[src/rtl/fetch_redirect_if.sv]
// Branch-resolution and fetch-status bundle between EX/hazard logic and the IF-stage PC controller.
// PCSrc/calcBranch carry no ready: PCSrc is valid every cycle, and the PC controller alone decides
// whether to accept it (only in RUN); calcBranch is meaningful only in a cycle where PCSrc is accepted.
interface fetch_redirect_if;
    logic        PCSrc;
    logic [63:0] calcBranch;
    logic        stall;
    logic [63:0] instAddr;
    logic        squash_ID;
    logic        squash_EX;
    logic [31:0] redirectCount;
    logic        misalignFault;
    logic        fsm_state;

    modport master (
        output PCSrc, calcBranch, stall,
        input  instAddr, squash_ID, squash_EX, redirectCount, misalignFault, fsm_state
    );

    modport slave (
        input  PCSrc, calcBranch, stall,
        output instAddr, squash_ID, squash_EX, redirectCount, misalignFault, fsm_state
    );
endinterface

[src/rtl/fetch_redirect.sv]
// IF-stage PC register with redirect, stall and two-bubble squash control.
// fsm_state exposes the controller state (0 = RUN, 1 = SQUASH).
module fetch_redirect #(
    parameter logic [63:0] RESET_PC = 64'h0
) (
    input logic             clk,
    input logic             reset,
    fetch_redirect_if.slave bus
);

    typedef enum logic {
        RUN    = 1'b0,
        SQUASH = 1'b1
    } state_t;

    state_t      state_q;
    state_t      state_d;
    logic [63:0] pc_q;
    logic [63:0] pc_d;
    logic [31:0] count_q;
    logic [31:0] count_d;
    logic        fault_q;
    logic        fault_d;
    logic        accept;

    // A branch raised during SQUASH belongs to a squashed instruction and is never accepted.
    assign accept = bus.PCSrc && (state_q == RUN);

    always_ff @(posedge clk) begin
        if (reset) begin
            state_q <= RUN;
        end else begin
            state_q <= state_d;
        end
    end

    always_comb begin
        state_d = state_q;
        case (state_q)
            RUN:     state_d = accept ? SQUASH : RUN;
            SQUASH:  state_d = RUN;
            default: state_d = RUN;
        endcase
    end

    // Redirect beats stall; stall is meaningless in SQUASH since it came from a squashed instruction.
    always_comb begin
        pc_d    = pc_q + 64'd4;
        count_d = count_q;
        fault_d = fault_q;
        if (accept) begin
            pc_d    = {bus.calcBranch[63:2], 2'b00};
            count_d = count_q + 32'd1;
            fault_d = fault_q | (bus.calcBranch[1:0] != 2'b00);
        end else if ((state_q == RUN) && bus.stall) begin
            pc_d = pc_q;
        end
    end

    always_ff @(posedge clk) begin
        if (reset) begin
            pc_q    <= RESET_PC;
            count_q <= 32'd0;
            fault_q <= 1'b0;
        end else begin
            pc_q    <= pc_d;
            count_q <= count_d;
            fault_q <= fault_d;
        end
    end

    assign bus.instAddr      = pc_q;
    assign bus.squash_ID     = (state_q == SQUASH);
    assign bus.squash_EX     = (state_q == SQUASH);
    assign bus.redirectCount = count_q;
    assign bus.misalignFault = fault_q;
    assign bus.fsm_state     = state_q;

endmodule

[src/flat_wrapper.sv]
// flat-port wrapper written by rule: the top's interface ports become plain ports
module fetch_redirect_flat 
#(
    parameter logic [63:0] RESET_PC = 64'h0
)
  (clk, reset, bus_PCSrc, bus_calcBranch, bus_stall, bus_instAddr, bus_squash_ID, bus_squash_EX, bus_redirectCount, bus_misalignFault, bus_fsm_state);
  fetch_redirect_if bus_i ();
  input logic clk;
  input logic reset;
  input wire logic [$bits(bus_i.PCSrc)-1:0] bus_PCSrc;
  input wire logic [$bits(bus_i.calcBranch)-1:0] bus_calcBranch;
  input wire logic [$bits(bus_i.stall)-1:0] bus_stall;
  output wire logic [$bits(bus_i.instAddr)-1:0] bus_instAddr;
  output wire logic [$bits(bus_i.squash_ID)-1:0] bus_squash_ID;
  output wire logic [$bits(bus_i.squash_EX)-1:0] bus_squash_EX;
  output wire logic [$bits(bus_i.redirectCount)-1:0] bus_redirectCount;
  output wire logic [$bits(bus_i.misalignFault)-1:0] bus_misalignFault;
  output wire logic [$bits(bus_i.fsm_state)-1:0] bus_fsm_state;
  assign bus_i.PCSrc = bus_PCSrc;
  assign bus_i.calcBranch = bus_calcBranch;
  assign bus_i.stall = bus_stall;
  assign bus_instAddr = bus_i.instAddr;
  assign bus_squash_ID = bus_i.squash_ID;
  assign bus_squash_EX = bus_i.squash_EX;
  assign bus_redirectCount = bus_i.redirectCount;
  assign bus_misalignFault = bus_i.misalignFault;
  assign bus_fsm_state = bus_i.fsm_state;
  fetch_redirect #(.RESET_PC(RESET_PC)) u_core (.clk(clk), .reset(reset), .bus(bus_i));
endmodule
[config.mk]
export PLATFORM = ihp-sg13g2
export DESIGN_NAME = fetch_redirect_flat
export DESIGN_NICKNAME = d
export VERILOG_FILES = /design/src/rtl/fetch_redirect_if.sv /design/src/rtl/fetch_redirect.sv /design/src/flat_wrapper.sv
export SDC_FILE = /design/constraint.sdc
export NUM_CORES = 1
export LEC_CHECK = 0
export ABC_AREA = 1
export BUFFER_PORTS_ARGS = -buffer_cell sg13g2_buf_2
export CAP_MARGIN = 20
export CORE_MARGIN = 20
export CORE_UTILIZATION = 49
export CTS_CLUSTER_SIZE = 4
export DETAILED_ROUTE_END_ITERATION = 16
export PLACE_DENSITY = 0.78
export SLEW_MARGIN = 20
export SYNTH_ARGS = -nofsm -noshare
export SYNTH_HDL_FRONTEND = slang
export SYNTH_SLANG_ARGS = --single-unit
[constraint.sdc]
create_clock -name clk -period 2.8 [get_ports clk]
set_clock_uncertainty 0.1 [all_clocks]
set_input_delay 0.28 -clock clk [delete_from_list [all_inputs] [get_ports clk]]
set_output_delay 0.28 -clock clk [all_outputs]
set_load 0.005 [all_outputs]
**After elaboration in Yosys (flattened, before gate mapping)**

Index checks and enable logic that the tools add are counted.

- Input bits: 68
- Flip-flop bits (word level): 98
- Word-level logic and storage cells: 18
- Output and inout bits: 100

- Bitwise gates (word level): 2
- Eq/ne operators: 1
- Muxes and demuxes: 4
- Reduce and logical (&&, ||, !) cells: 4
- Add/subtract/negate cells: 2

Operators with widths:

| operator | count |
|---|---|
| $mux 64 | 2 |
| $add 64x3->64 const B | 1 |
| $add 32x1->32 const B | 1 |
| $logic_and 1x1->1 | 2 |
| $ne 2x1->1 const B | 1 |
| $pmux 1 s2 | 1 |
| $reduce_bool 2->1 | 1 |
| $reduce_or 2->1 | 1 |
| $mux 1 | 1 |
| $not 1->1 | 1 |
| $or 1x1->1 | 1 |

**Longest topological paths before layout**

Gate-level depths: netlist of the first run.

- Word-level depth: 4
- Mapped depth: 27
- Mapped depth without buffers: 26

**Worst setup path after synthesis of the first run**

OpenSTA, ideal clock, no wires.

- Kind: register to register
- Start: register u_core.pc_q[3], in the netlist u_core.bus.instAddr[3]
- End: register u_core.pc_q[57], in the netlist u_core.bus.instAddr[57]
- Arrival: 2.503 ns
- Cell stages (with the launch flop): 20
- Clock period less this slack: 2.724 ns
- Data required time: 2.579 ns
- Path slack: 0.076 ns
- Path through: dfrbpq_1 -> nand2_2 -> nor3_2 -> nand4_1 -> nor3_2 -> nand4_1 -> buf_4 -> nor3_2 -> nand4_1 -> nor3_2 -> nand4_1 -> nor3_2 -> nand3_1 -> nor2b_2 -> nand2_1 -> nor2b_2 -> o21ai_1 -> nand2_2 -> nand2b_2 -> a21oi_2

- Longest elaborated chain between the ends: 3

Ends and longest elaborated chain:

| what | line | source |
|---|---|---|
| start, declared | fetch_redirect.sv:18 | `logic [63:0] pc_q;` |
| start signal, assigned | fetch_redirect.sv:66 | `pc_q <= pc_d;` |
| $add 64x3->64 | fetch_redirect.sv:48 | `pc_d = pc_q + 64'd4;` |
| $mux 64 | fetch_redirect.sv:55 | `end else if ((state_q == RUN) && bus.stall) begin` |
| $mux 64 | fetch_redirect.sv:51 | `if (accept) begin` |

No other way between the ends. The select of a mux whose other input is x is not followed.
A chain may end at the register's enable or synchronous reset.

**Worst setup path in the final report of the first run**

- Start: register u_core.pc_q[2], in the netlist u_core.bus.instAddr[2]
- End: register u_core.pc_q[59], in the netlist u_core.bus.instAddr[59]

The elaborated chain is that of the path after synthesis.

==> summary.md, run 1 <==
| Metric | Value |
|---|---|
| Status | `complete, but fails checks` |
| Violated checks | `max-fanout violations` |
| Seq pwr share | `0.558` |
| Sw Ratio | `0.1760` |
| DP Worst Slack | `-0.09589 ns` |
| Worst VDD drop | `about 7.5 mV` |
| Netlist cell types | `32` |
| HP Class | `in -> reg` |
| Layout Cells excl Fill | `1,050` |
| Req. time, crit path | `2.87 ns` |
| RSZ-0062 raised after global routing | `true` |
| Crit path max-delay family | `simple AND/OR/NAND/NOR gates` |
| Post-Place Cells | `1,008` |
| Fin worst setup slack | `0.04986 ns` |
| Vias per Instance | `5.333` |
| Initial DRC count | `259` |
| Buffers on Ports | `165` |
| Final Setup Violations | `0` |
| Design area | `roughly 14,000 sq um` |
| Number of max-cap violations | `0` |
| Mapped cell area | `10,410 sq um` |
| Hold depth | `2` |
| Achievable Freq | `around 0.36 GHz` |
| Syn. warnings | `1` |
| Static Leak | `484.3 nW` |
| Routability cong. | `0.5420` |
| Setup TNS | `0 ns` |
| Arr. time, crit path | `2.82 ns` |
| HPWL after detailed placement | `18,990 um` |
| CTS sink cnt | `96` |
| Maximum fanout along the worst path | `5` |
| Slew headroom | `0.9101` |
| Startpoint types | `flop` |
| Period utilization | `0.9822` |
| DR WL/cell | `between 20 and 25 um` |
| Worst Tran Pin Value | `0.2254 ns` |
| Diode count | `0` |
| Register area share after synthesis | `0.4519` |
| Final hold viol count | `0` |
| Hold_buf cts | `0` |
| Min Tclk post-route | `around 2.8 ns` |
| PD cells | `between 200 and 300 nW/um^2` |
| Clock Latency Late Sink | `0.30 ns` |
| # rows | `37` |
| Core Area | `20,340 sq um` |
| Total Nets Final | `1,120` |
| Share of layout cells above drive strength 1 | `0.2229` |
| CP peak stage delay | `~0.20 ns` |
| Vias | `5,600` |
| Die width | `~190 um` |
| Max-fanout violation count | `1` |
| CTS tree | `done` |
| Routed wl Metal3 | `10,250 um` |
| Initial antenna violation count | `0` |
| Clk slew on worst S/H paths | `roughly 0.03 ns` |
| Area contributors post-synth | `dfrbpq_1 45%, nand2_1 7.2%, a21oi_1 6.7%` |
| Die Y | `~190 um` |
| Wl on Metal2 | `12,510 um` |
| Combinational power share | `0.092` |
| Worst Setup End Kind | `flop` |
| GRT Residual Overflow | `0` |
| Initial Utilization | `0.5116` |
| Post-DP Area | `12,630 sq um` |
| Worst-path cell chain | `nand2_2 -> nor3_2 -> nand4_1 -> nor3_2 -> nand4_1 -> buf_2 -> nor3_2 -> nand4_1 -> buf_2 -> nor3_2 -> nand4_1 -> nor3_2 -> nand3_1 -> nor3_2 -> buf_1 -> xnor2_1 -> a21o_1 -> a21oi_2` |
| Max H-tree Level | `4` |
| I/O Pins | `168` |
| CTS Root Cell | `buf_8` |
| GRT Total Usage | `0.09032` |
| #FFs+latches synth | `96` |
| Layout Area Growth over Synthesis | `31.14%` |
| Hold WS | `a little under 0.07 ns` |
| Max Slew Vio Count | `0` |
| Die Footprint | `34,500 sq um` |
| Final Core Density | `0.6709` |
| Synth area leader | `dfrbpq_1` |
| Sw power | `0.6317 mW` |
| Critical path depth | `18` |
| First-pass GRT wire length | `35,680 um` |
| Synthesized area per cell | `14.37 sq um` |
| Synthesized instance count | `around 720` |
| CP Class | `reg -> reg` |
| Pwr Total | `approximately 3.6 mW` |
| CTS buffer count | `17` |
| Routed wire length | `23,500 um` |
| Yosys top cell area share | `0.4519` |
| DRC | `0` |
| Layout fillers | `1,088` |
| FF-to-FF path depth | `18` |
| Pre-antenna DRT Iters | `4` |
| Crit-path slowest cell | `nor3_2` |
| Int Power | `a little under 3 mW` |
| Num tapcells | `0` |
| Metal4 Wirelength | `735 um` |
| Vias in the first global route | `5,433` |
| Crit path top cell by count | `nor3_2` |
| Pin count of the biggest net entering global routing | `17` |
| Clock share of power | `0.349` |
| WP buf/inv | `3` |
| Antenna-violating nets left | `0` |
| Clk buf depth | `2` |
## synth_stat cells, drive strengths merged
cell and n:
nand2 106, a21oi 81, nor3 45, nand3b 2, buf 44, nand3 20
nand4 12, nand2b 15, a21o 37, o21ai 68, a221oi 9, tielo 1
nor2b 18, xor2 7, xnor2 24, dfrbpq 96, and2 4, inv 75
nor2 56, and3 2, tiehi 1, or3 1
## state kept, by name (all words and copies together) (netlist names)
signal	cells
u_core.bus.fsm_state	1
u_core.bus.misalignFault	1
u_core.bus.redirectCount	32
u_core.bus.instAddr	62
## final timing paths
check / start / end / slack, ns
min reg2reg: u_core.bus.misalignFault / u_core.bus.misalignFault / 0.21
max: u_core.bus.instAddr[2] / u_core.bus.instAddr[59] / 0.05
min: reset / u_core.bus.redirectCount[22] / 0.07
max reg2reg: u_core.bus.instAddr[2] / u_core.bus.instAddr[59] / 0.05
## power by group through the flow
stage	logic (mW)	clock network, mW	registers, mW
3_5_place_dp	0.329	0	2.02
2_1_floorplan	0.197	0	2.01
4_1_cts	0.330	1.27	2.00
5_1_grt	0.372	1.32	2.01
6_report	0.331	1.25	2.00
3_3_place_gp	0.326	0	2.02
## cell families (layout without fill, tap and decap cells)
kind of cell           count (synthesis)  in the layout  synth area share
AND/OR/NAND/NOR                      281            281            0.2300
XOR/XNOR                              31             31           0.04324
buffers and inverters                119            349           0.08386
AO/OA/AOI/OAI                        195            195            0.1897
flip-flops                            96             96            0.4519
other                                  2             98          0.001395
## area by class of cell
type                    count  area, sq um  area share
clock buffers              17        749.3     0.05491
tie cells                  98        711.2     0.05211
multi-input cells         507         4890      0.3583
flip-flops and latches     96         4708      0.3450
inverters                  75        415.5     0.03044
repair buffers            257         2174      0.1593
## cell usage in the layout (no fill, tap or decap), types with 24 or more instances in the layout
| cell | instances |
|---|---|
| nor3_1 | 36 |
| buf_1 | 87 |
| a21oi_1 | 76 |
| xnor2_1 | 24 |
| o21ai_1 | 68 |
| nor2_1 | 54 |
| inv_1 | 71 |
| nand2_1 | 95 |
| tiehi | 96 |
| buf_2 | 170 |
| a21o_1 | 37 |
| dfrbpq_1 | 93 |
## per-layer routing
| layer | share of wire | GRT usage |
|---|---|---|
| Metal5 | 0 | 0 |
| Metal4 | 0.031 | 0 |
| Metal3 | 0.44 | 0.1406 |
| Metal2 | 0.53 | 0.2309 |
## repair_timing
item / 4_1_cts / 5_1_grt
hold endpoints to repair: 0 / 0
pin swaps: 2 / 18
resized for setup: 1 / 21
setup endpoints to repair: 11 / 17
cloned: 0 / 0
setup buffers: 5 / 20
No activity file was read; power rests on OpenSTA's default activity.
==> run 2, diff against run 1 <==
--- a/config.mk
+++ b/config.mk
@@ -5,14 +5,13 @@
 export SDC_FILE = /design/constraint.sdc
 export NUM_CORES = 1
 export LEC_CHECK = 0
-export ABC_AREA = 1
 export BUFFER_PORTS_ARGS = -buffer_cell sg13g2_buf_2
 export CAP_MARGIN = 20
 export CORE_MARGIN = 20
-export CORE_UTILIZATION = 49
+export CORE_UTILIZATION = 50
 export CTS_CLUSTER_SIZE = 4
 export DETAILED_ROUTE_END_ITERATION = 16
-export PLACE_DENSITY = 0.78
+export PLACE_DENSITY = 0.79
 export SLEW_MARGIN = 20
 export SYNTH_ARGS = -nofsm -noshare
 export SYNTH_HDL_FRONTEND = slang
==> run 2 against run 1 <==
  * The flow still finishes with violations (max-fanout violations)
  * Setup slack better by 0.62 ns
  * Cell count decreased by 2.6%
  * Synthesized area is 5.0% higher
  * Hold slack got worse by 0.014 ns
  * Non-clock buffer count fell by 25
  * Utilization fell by 1.9 points
  * Combinational power shrank 9.1%
  * Die area up 2.3%
  * Routed wire length up 15%
  * Synthesized cell count increased by 3.6%
  * Global-route usage up 1.1 points
  * Highest routed layer unchanged
==> summary.md, run 2 <==
| Metric | Value |
|---|---|
| HPWL after detailed placement | `21,320 um` |
| Diode count | `0` |
| GRT Total Usage | `0.1009` |
| Clock Latency Late Sink | `0.31 ns` |
| # rows | `38` |
| Startpoint types | `flop` |
| Routability cong. | `0.5683` |
| Hold_buf cts | `0` |
| I/O Pins | `168` |
| Hold depth | `3` |
| Mapped cell area | `around 11,000 sq um` |
| Achievable Freq | `about 0.47 GHz` |
| Max FFs per register | `62` |
| CTS Root Cell | `buf_8` |
| DP Worst Slack | `0.7424 ns` |
| Most common cell after layout, fill and taps aside | `buf_2` |
| Top-count cell post-synth | `dfrbpq_1` |
| Worst Setup End Kind | `flop` |
| CP Class | `reg -> reg` |
| HP Class | `in -> reg` |
| Max H-tree Level | `4` |
| First-pass GRT wire length | `41,040 um` |
| Period utilization | `0.7605` |
| Die Footprint | `35,290 sq um` |
| Synthesized instance count | `750` |
| PostCTS Resize Cnt | `0` |
| Initial DRC count | `410` |
| Die Y | `around 190 um` |
| PD cells | `258.0 nW/um^2` |
| Syn. warnings | `1` |
| Hold WS | `0.05548 ns` |
| Design area | `13,800 sq um` |
| Routed wire length | `~27,000 um` |
| Final hold viol count | `0` |
| Vias | `6,127` |
| Arr. time, crit path | `2.21 ns` |
| Total Nets Final | `1,093` |
| Min Tclk post-route | `2.129 ns` |
| Max-fanout violation count | `1` |
| Maximum fanout along the worst path | `8` |
| RR Endpoint | `u_core.bus.instAddr[43]` |
| CTS sink cnt | `96` |
| Num tapcells | `0` |
| Netlist cell types | `32` |
| #FFs+latches synth | `96` |
| Pwr Total | `3.562 mW` |
| Layout Cells excl Fill | `1,023` |
| Vias in the first global route | `~6k` |
| Clk buf depth | `2` |
| Fin worst setup slack | `0.6707 ns` |
| Vias per Instance | `5.989` |
| Share of layout cells above drive strength 1 | `0.1818` |
| Reg-to-reg slack, setup | `~0.67 ns` |
| Post-synthesis mux area share | `0.01494` |
| Max Slew Vio Count | `0` |
| DRC | `0` |
| Pre-antenna DRT Iters | `5` |
| Hold Path Sink | `u_core.bus.instAddr[33]` |
| CTS buffer count | `17` |
| Die width | `187.9 um` |
| Commonest non-fill, non-tap cells in the layout | `165 x buf_2, 96 x dfrbpq_1, 96 x tiehi` |
| Worst Tran Pin Value | `0.6739 ns` |
| Buffers on Ports | `165` |
| Register area share after synthesis | `0.4303` |
| Req. time, crit path | `2.88 ns` |
| FF-to-FF path depth | `6` |
| Initial Utilization | `0.5165` |
| Worst Min Path Start | `bus_calcBranch[33]` |
| Final Setup Violations | `0` |
| Final Core Density | `0.6522` |
| Layout Area Growth over Synthesis | `26.27%` |
| Yosys top cell area share | `0.4303` |
| Post-Place Cells | `1,006` |
| Clk slew on worst S/H paths | `~0.030 ns` |
| Worst VDD drop | `4.964 mV` |
| Synthesized area per cell | `14.58 sq um` |
| Simple-Gate Fraction of Synth Area | `0.3029` |
| Setup TNS | `0 ns` |
| DR WL/cell | `26.32 um` |
| Synth cell count leaders | `96 x dfrbpq_1, 92 x nor2_1, 64 x buf_1` |
| Post CTS Setup Buffer Count | `0` |
| Initial antenna violation count | `0` |
| Static Leak | `518.9 nW` |
| CTS tree | `done` |
| Area contributors post-synth | `dfrbpq_1 43%, nor2_1 6.1%, a21oi_1 4.4%` |
| GRT Residual Overflow | `0` |
| Slew headroom | `0.7312` |
| RSZ-0062 raised after global routing | `false` |
| Synth area leader | `dfrbpq_1` |
| Post-synthesis compound-gate area fraction | `0.1504` |
| Worst r2r src | `u_core.bus.instAddr[16]` |
| Main combinational cell family by area after synthesis | `simple AND/OR/NAND/NOR gates` |
| Core Area | `21,170 sq um` |
| Antenna-violating nets left | `0` |
| Number of max-cap violations | `0` |
| Status | `complete, but fails checks` |
| Post-DP Area | `13,050 sq um` |
| Prevailing post-synth register cell | `dfrbpq_1` |
| XOR/XNOR Fraction of Synth Area | `0.03718` |
| Pin count of the biggest net entering global routing | `17` |
| Violated checks | `max-fanout violations` |
[run 2: changes by cell type in the layout (fill, tap and decap cells not counted), moves of 22 or more]
cell / previous run / this run
nor2_1: 54 / 92
nand3_1: 20 / 45
a21o_1: 37 / 8
nand4_1: 12 / 34
a22oi_1: 0 / 31
a21oi_1: 76 / 53
inv_1: 71 / 24
nand2_1: 95 / 47
[run 2: area by class of cell]
type                    instances  area (sq um)
clock buffers                  17         749.3
multi-input cells             556          5527
repair buffers                232          1983
flip-flops and latches         96          4703
inverters                      24         130.6
fillers                      1163          7363
tie cells                      98         711.2
[run 2: logic make-up after synthesis]
family                 Yosys count
AND/OR/NAND/NOR                359
AO/OA/AOI/OAI                  160
flip-flops                      96
buffers and inverters           96
XOR/XNOR                        28
multiplexers                     9
other                            2
[run 2: report_power, final]
group | internal [mW] | total (mW) | switching, mW
clock | 0.856 | 1.27 | 0.414
sequential | 1.94 | 1.99 | 0.0559
combinational | 0.127 | 0.301 | 0.173
total | 2.92 | 3.56 | 0.643
[run 2: critical path: stages (launching register included)]
cell and delay, ns:
dfrbpq_1 0.24, nand3_1 0.26, or4_1 0.34, nor4_1 0.59, and3_1 0.30, nand3b_1 0.11, a21oi_1 0.08
[run 2: how the worst max path moves through the flow]
| stage | cells past startpoint | end | start |
|---|---|---|---|
| floorplan | 9 | u_core.bus.instAddr[38] | u_core.bus.instAddr[4] |
| global route | 6 | u_core.bus.instAddr[41] | u_core.bus.instAddr[16] |
| detailed placement | 9 | u_core.bus.instAddr[47] | bus_PCSrc |
| finish | 6 | u_core.bus.instAddr[43] | u_core.bus.instAddr[16] |
| global placement | 6 | u_core.bus.instAddr[38] | u_core.bus.instAddr[13] |
| CTS | 6 | u_core.bus.instAddr[43] | u_core.bus.instAddr[16] |
[run 2: routing by layer]
layer   up-vias  GRT usage  routed length [um]
Metal5        -          0                   0
Metal1     3202          -                   -
Metal2     2766     0.2598               14110
Metal4        0  0.0007542                 894
Metal3      159     0.1552               11920
==> run 3, diff against run 2 <==
==> constraint.sdc (replaced) <==
create_clock -name clk -period 1.94 [get_ports clk]
set_clock_uncertainty 0.1 [all_clocks]
set_input_delay 0.194 -clock clk [delete_from_list [all_inputs] [get_ports clk]]
set_output_delay 0.194 -clock clk [all_outputs]
set_load 0.005 [all_outputs]
==> run 3 against run 2 <==
  * The run still ends with max-fanout violations unresolved
  * Die area stayed put
  * Clock power rose by 44%
  * Sequential power increased by 44%
  * Via count rose by 4.3%
  * Critical endpoint is now u_core.bus.instAddr[41]
==> summary.md, run 3 (synthesis results as in run 2) <==
| Metric | Value |
|---|---|
| Core Area | `about 21,000 sq um` |
| Req. time, crit path | `2.01 ns` |
| CTS tree | `done` |
| Antenna-violating nets left | `0` |
| HP Class | `in -> reg` |
| Arr. time, crit path | `1.86 ns` |
| Max Slew Vio Count | `0` |
| Maximum fanout along the worst path | `8` |
| Most common cell after layout, fill and taps aside | `buf_2` |
| Pre-antenna DRT Iters | `5` |
| Buffers on Ports | `around 170` |
| Status | `complete, but fails checks` |
| Pin count of the biggest net entering global routing | `17` |
| Slew headroom | `0.8714` |
| Num tapcells | `0` |
| CP Class | `reg -> reg` |
| GRT Residual Overflow | `0` |
| Die Y | `~190 um` |
| Initial DRC count | `about 400` |
| Clock Latency Late Sink | `0.31 ns` |
| # rows | `38` |
| Reg-to-reg slack, setup | `0.15 ns` |
| FF-to-FF path depth | `7` |
| GRT Total Usage | `0.1027` |
| DR WL/cell | `25.91 um` |
| Min Tclk post-route | `1.790 ns` |
| Worst Setup End Kind | `flop` |
| Layout Area Growth over Synthesis | `31.37%` |
| Vias per Instance | `6.008` |
| Clk buf depth | `2` |
| RSZ-0062 raised after global routing | `false` |
| Worst Min Path Start | `bus_calcBranch[29]` |
| Diode count | `0` |
| Initial Utilization | `0.5165` |
| CTS sink cnt | `96` |
| Worst Tran Pin Value | `0.3226 ns` |
| Die width | `187.9 um` |
| Final Setup Violations | `0` |
| CTS buffer count | `17` |
| Number of max-cap violations | `0` |
| Max H-tree Level | `4` |
| Design area | `14,360 sq um` |
| Initial antenna violation count | `0` |
| RR Endpoint | `u_core.bus.instAddr[41]` |
| Violated checks | `max-fanout violations` |
| Worst r2r src | `u_core.bus.instAddr[16]` |
| Static Leak | `496.2 nW` |
| Setup TNS | `0 ns` |
| Routed wire length | `27,570 um` |
| Clk slew on worst S/H paths | `around 0.030 ns` |
| First-pass GRT wire length | `~42,000 um` |
| Max FFs per register | `62` |
| CTS Root Cell | `buf_8` |
| Routability cong. | `0.5764` |
| PD cells | `360.8 nW/um^2` |
| Worst setup path end | `u_core.bus.instAddr[41]` |
| Achievable Freq | `0.5587 GHz` |
| Share of layout cells above drive strength 1 | `0.1795` |
| Total Nets Final | `between 1k and 1.5k` |
| Startpoint types | `flop` |
| Vias | `6,392` |
| DRC | `0` |
| Final hold viol count | `0` |
| Max-fanout violation count | `1` |
| Worst VDD drop | `7.786 mV` |
| Period utilization | `0.9226` |
| Die Footprint | `about 35,000 sq um` |
| Vias in the first global route | `6,246` |
| Commonest non-fill, non-tap cells in the layout | `168 x buf_2, 96 x dfrbpq_1, 96 x tiehi` |
| I/O Pins | `168` |
| Critical Path Start | `u_core.bus.instAddr[16]` |
| Post-DP Area | `about 13,000 sq um` |
| HPWL after detailed placement | `21,620 um` |
==> run 3: cell types whose count changed in the layout (fill, tap and decap cells not counted) <==
cell | before | now
dlygate4sd3_1 | 0 | 27
and4_2 | 0 | 1
buf_1 | 67 | 77
and4_1 | 15 | 14
buf_4 | 0 | 1
buf_2 | 165 | 168
==> run 3: worst min-delay path by stage <==
stage	endpoint	slack, ns	depth (start not counted)
global placement	u_core.bus.misalignFault	0.18	2
CTS	u_core.bus.instAddr[30]	0.0004	3
floorplan	u_core.bus.misalignFault	0.18	2
finish	u_core.bus.instAddr[29]	0.03	3
global route	u_core.bus.misalignFault	0.001	3
detailed placement	u_core.bus.misalignFault	0.19	2
==> run 3: power by group <==
part	internal (mW)	switching [mW]	total, mW
clock	1.24	0.599	1.83
sequential	2.79	0.0774	2.87
combinational	0.217	0.259	0.476
total	4.25	0.936	5.18
==> run 3: critical path, stage by stage (launching register included) <==
cell	delay, ns
dfrbpq_1	0.24
nand3_1	0.26
or4_1	0.33
nor4_1	0.17
buf_1	0.19
and4_1	0.19
nor3_1	0.04
nor4_1	0.13
==> run 3: layout make-up <==
type                    count  area, sq um
flip-flops and latches     96         4703
clock buffers              17        749.3
tie cells                  98        711.2
multi-input cells         556         5528
fillers                  1113         6806
repair buffers            273         2538
inverters                  24        130.6
==> run 3: per-layer routing <==
| metal | vias to the layer above | track usage | share of wire | wire length (um) |
|---|---|---|---|---|
| Metal5 | - | 0 | 0 | 0 |
| Metal4 | 0 | 0 | 0.029 | 792 |
| Metal3 | 169 | 0.1595 | 0.44 | 12060 |
| Metal2 | 2938 | 0.2634 | 0.53 | 14720 |
| Metal1 | 3285 | - | - | - |
==> run 3: repair_timing <==
item                       CTS  global route
hold endpoints to repair    11            16
gates resized for setup      0             1
setup endpoints to repair    0             9
setup buffers                0             3
hold buffers                11            16
==> run 3: stage by stage <==
stage | instances | hold WS, ns | total power, mW | worst slack (ns) | util
2_1_floorplan | 846 | 0.1776 | 3.110 | 0.3316 | -
3_3_place_gp | 1017 | 0.1832 | 3.321 | 0.2092 | 0.6210
3_5_place_dp | 1017 | 0.1888 | 3.328 | 0.1547 | 0.6210
4_1_cts | 1045 | 0.0004171 | 5.177 | 0.1374 | 0.6649
5_1_grt | 1064 | 0.001374 | 5.343 | 0.003794 | 0.6785
6_report | 1064 | 0.03179 | 5.182 | 0.1502 | 0.6785
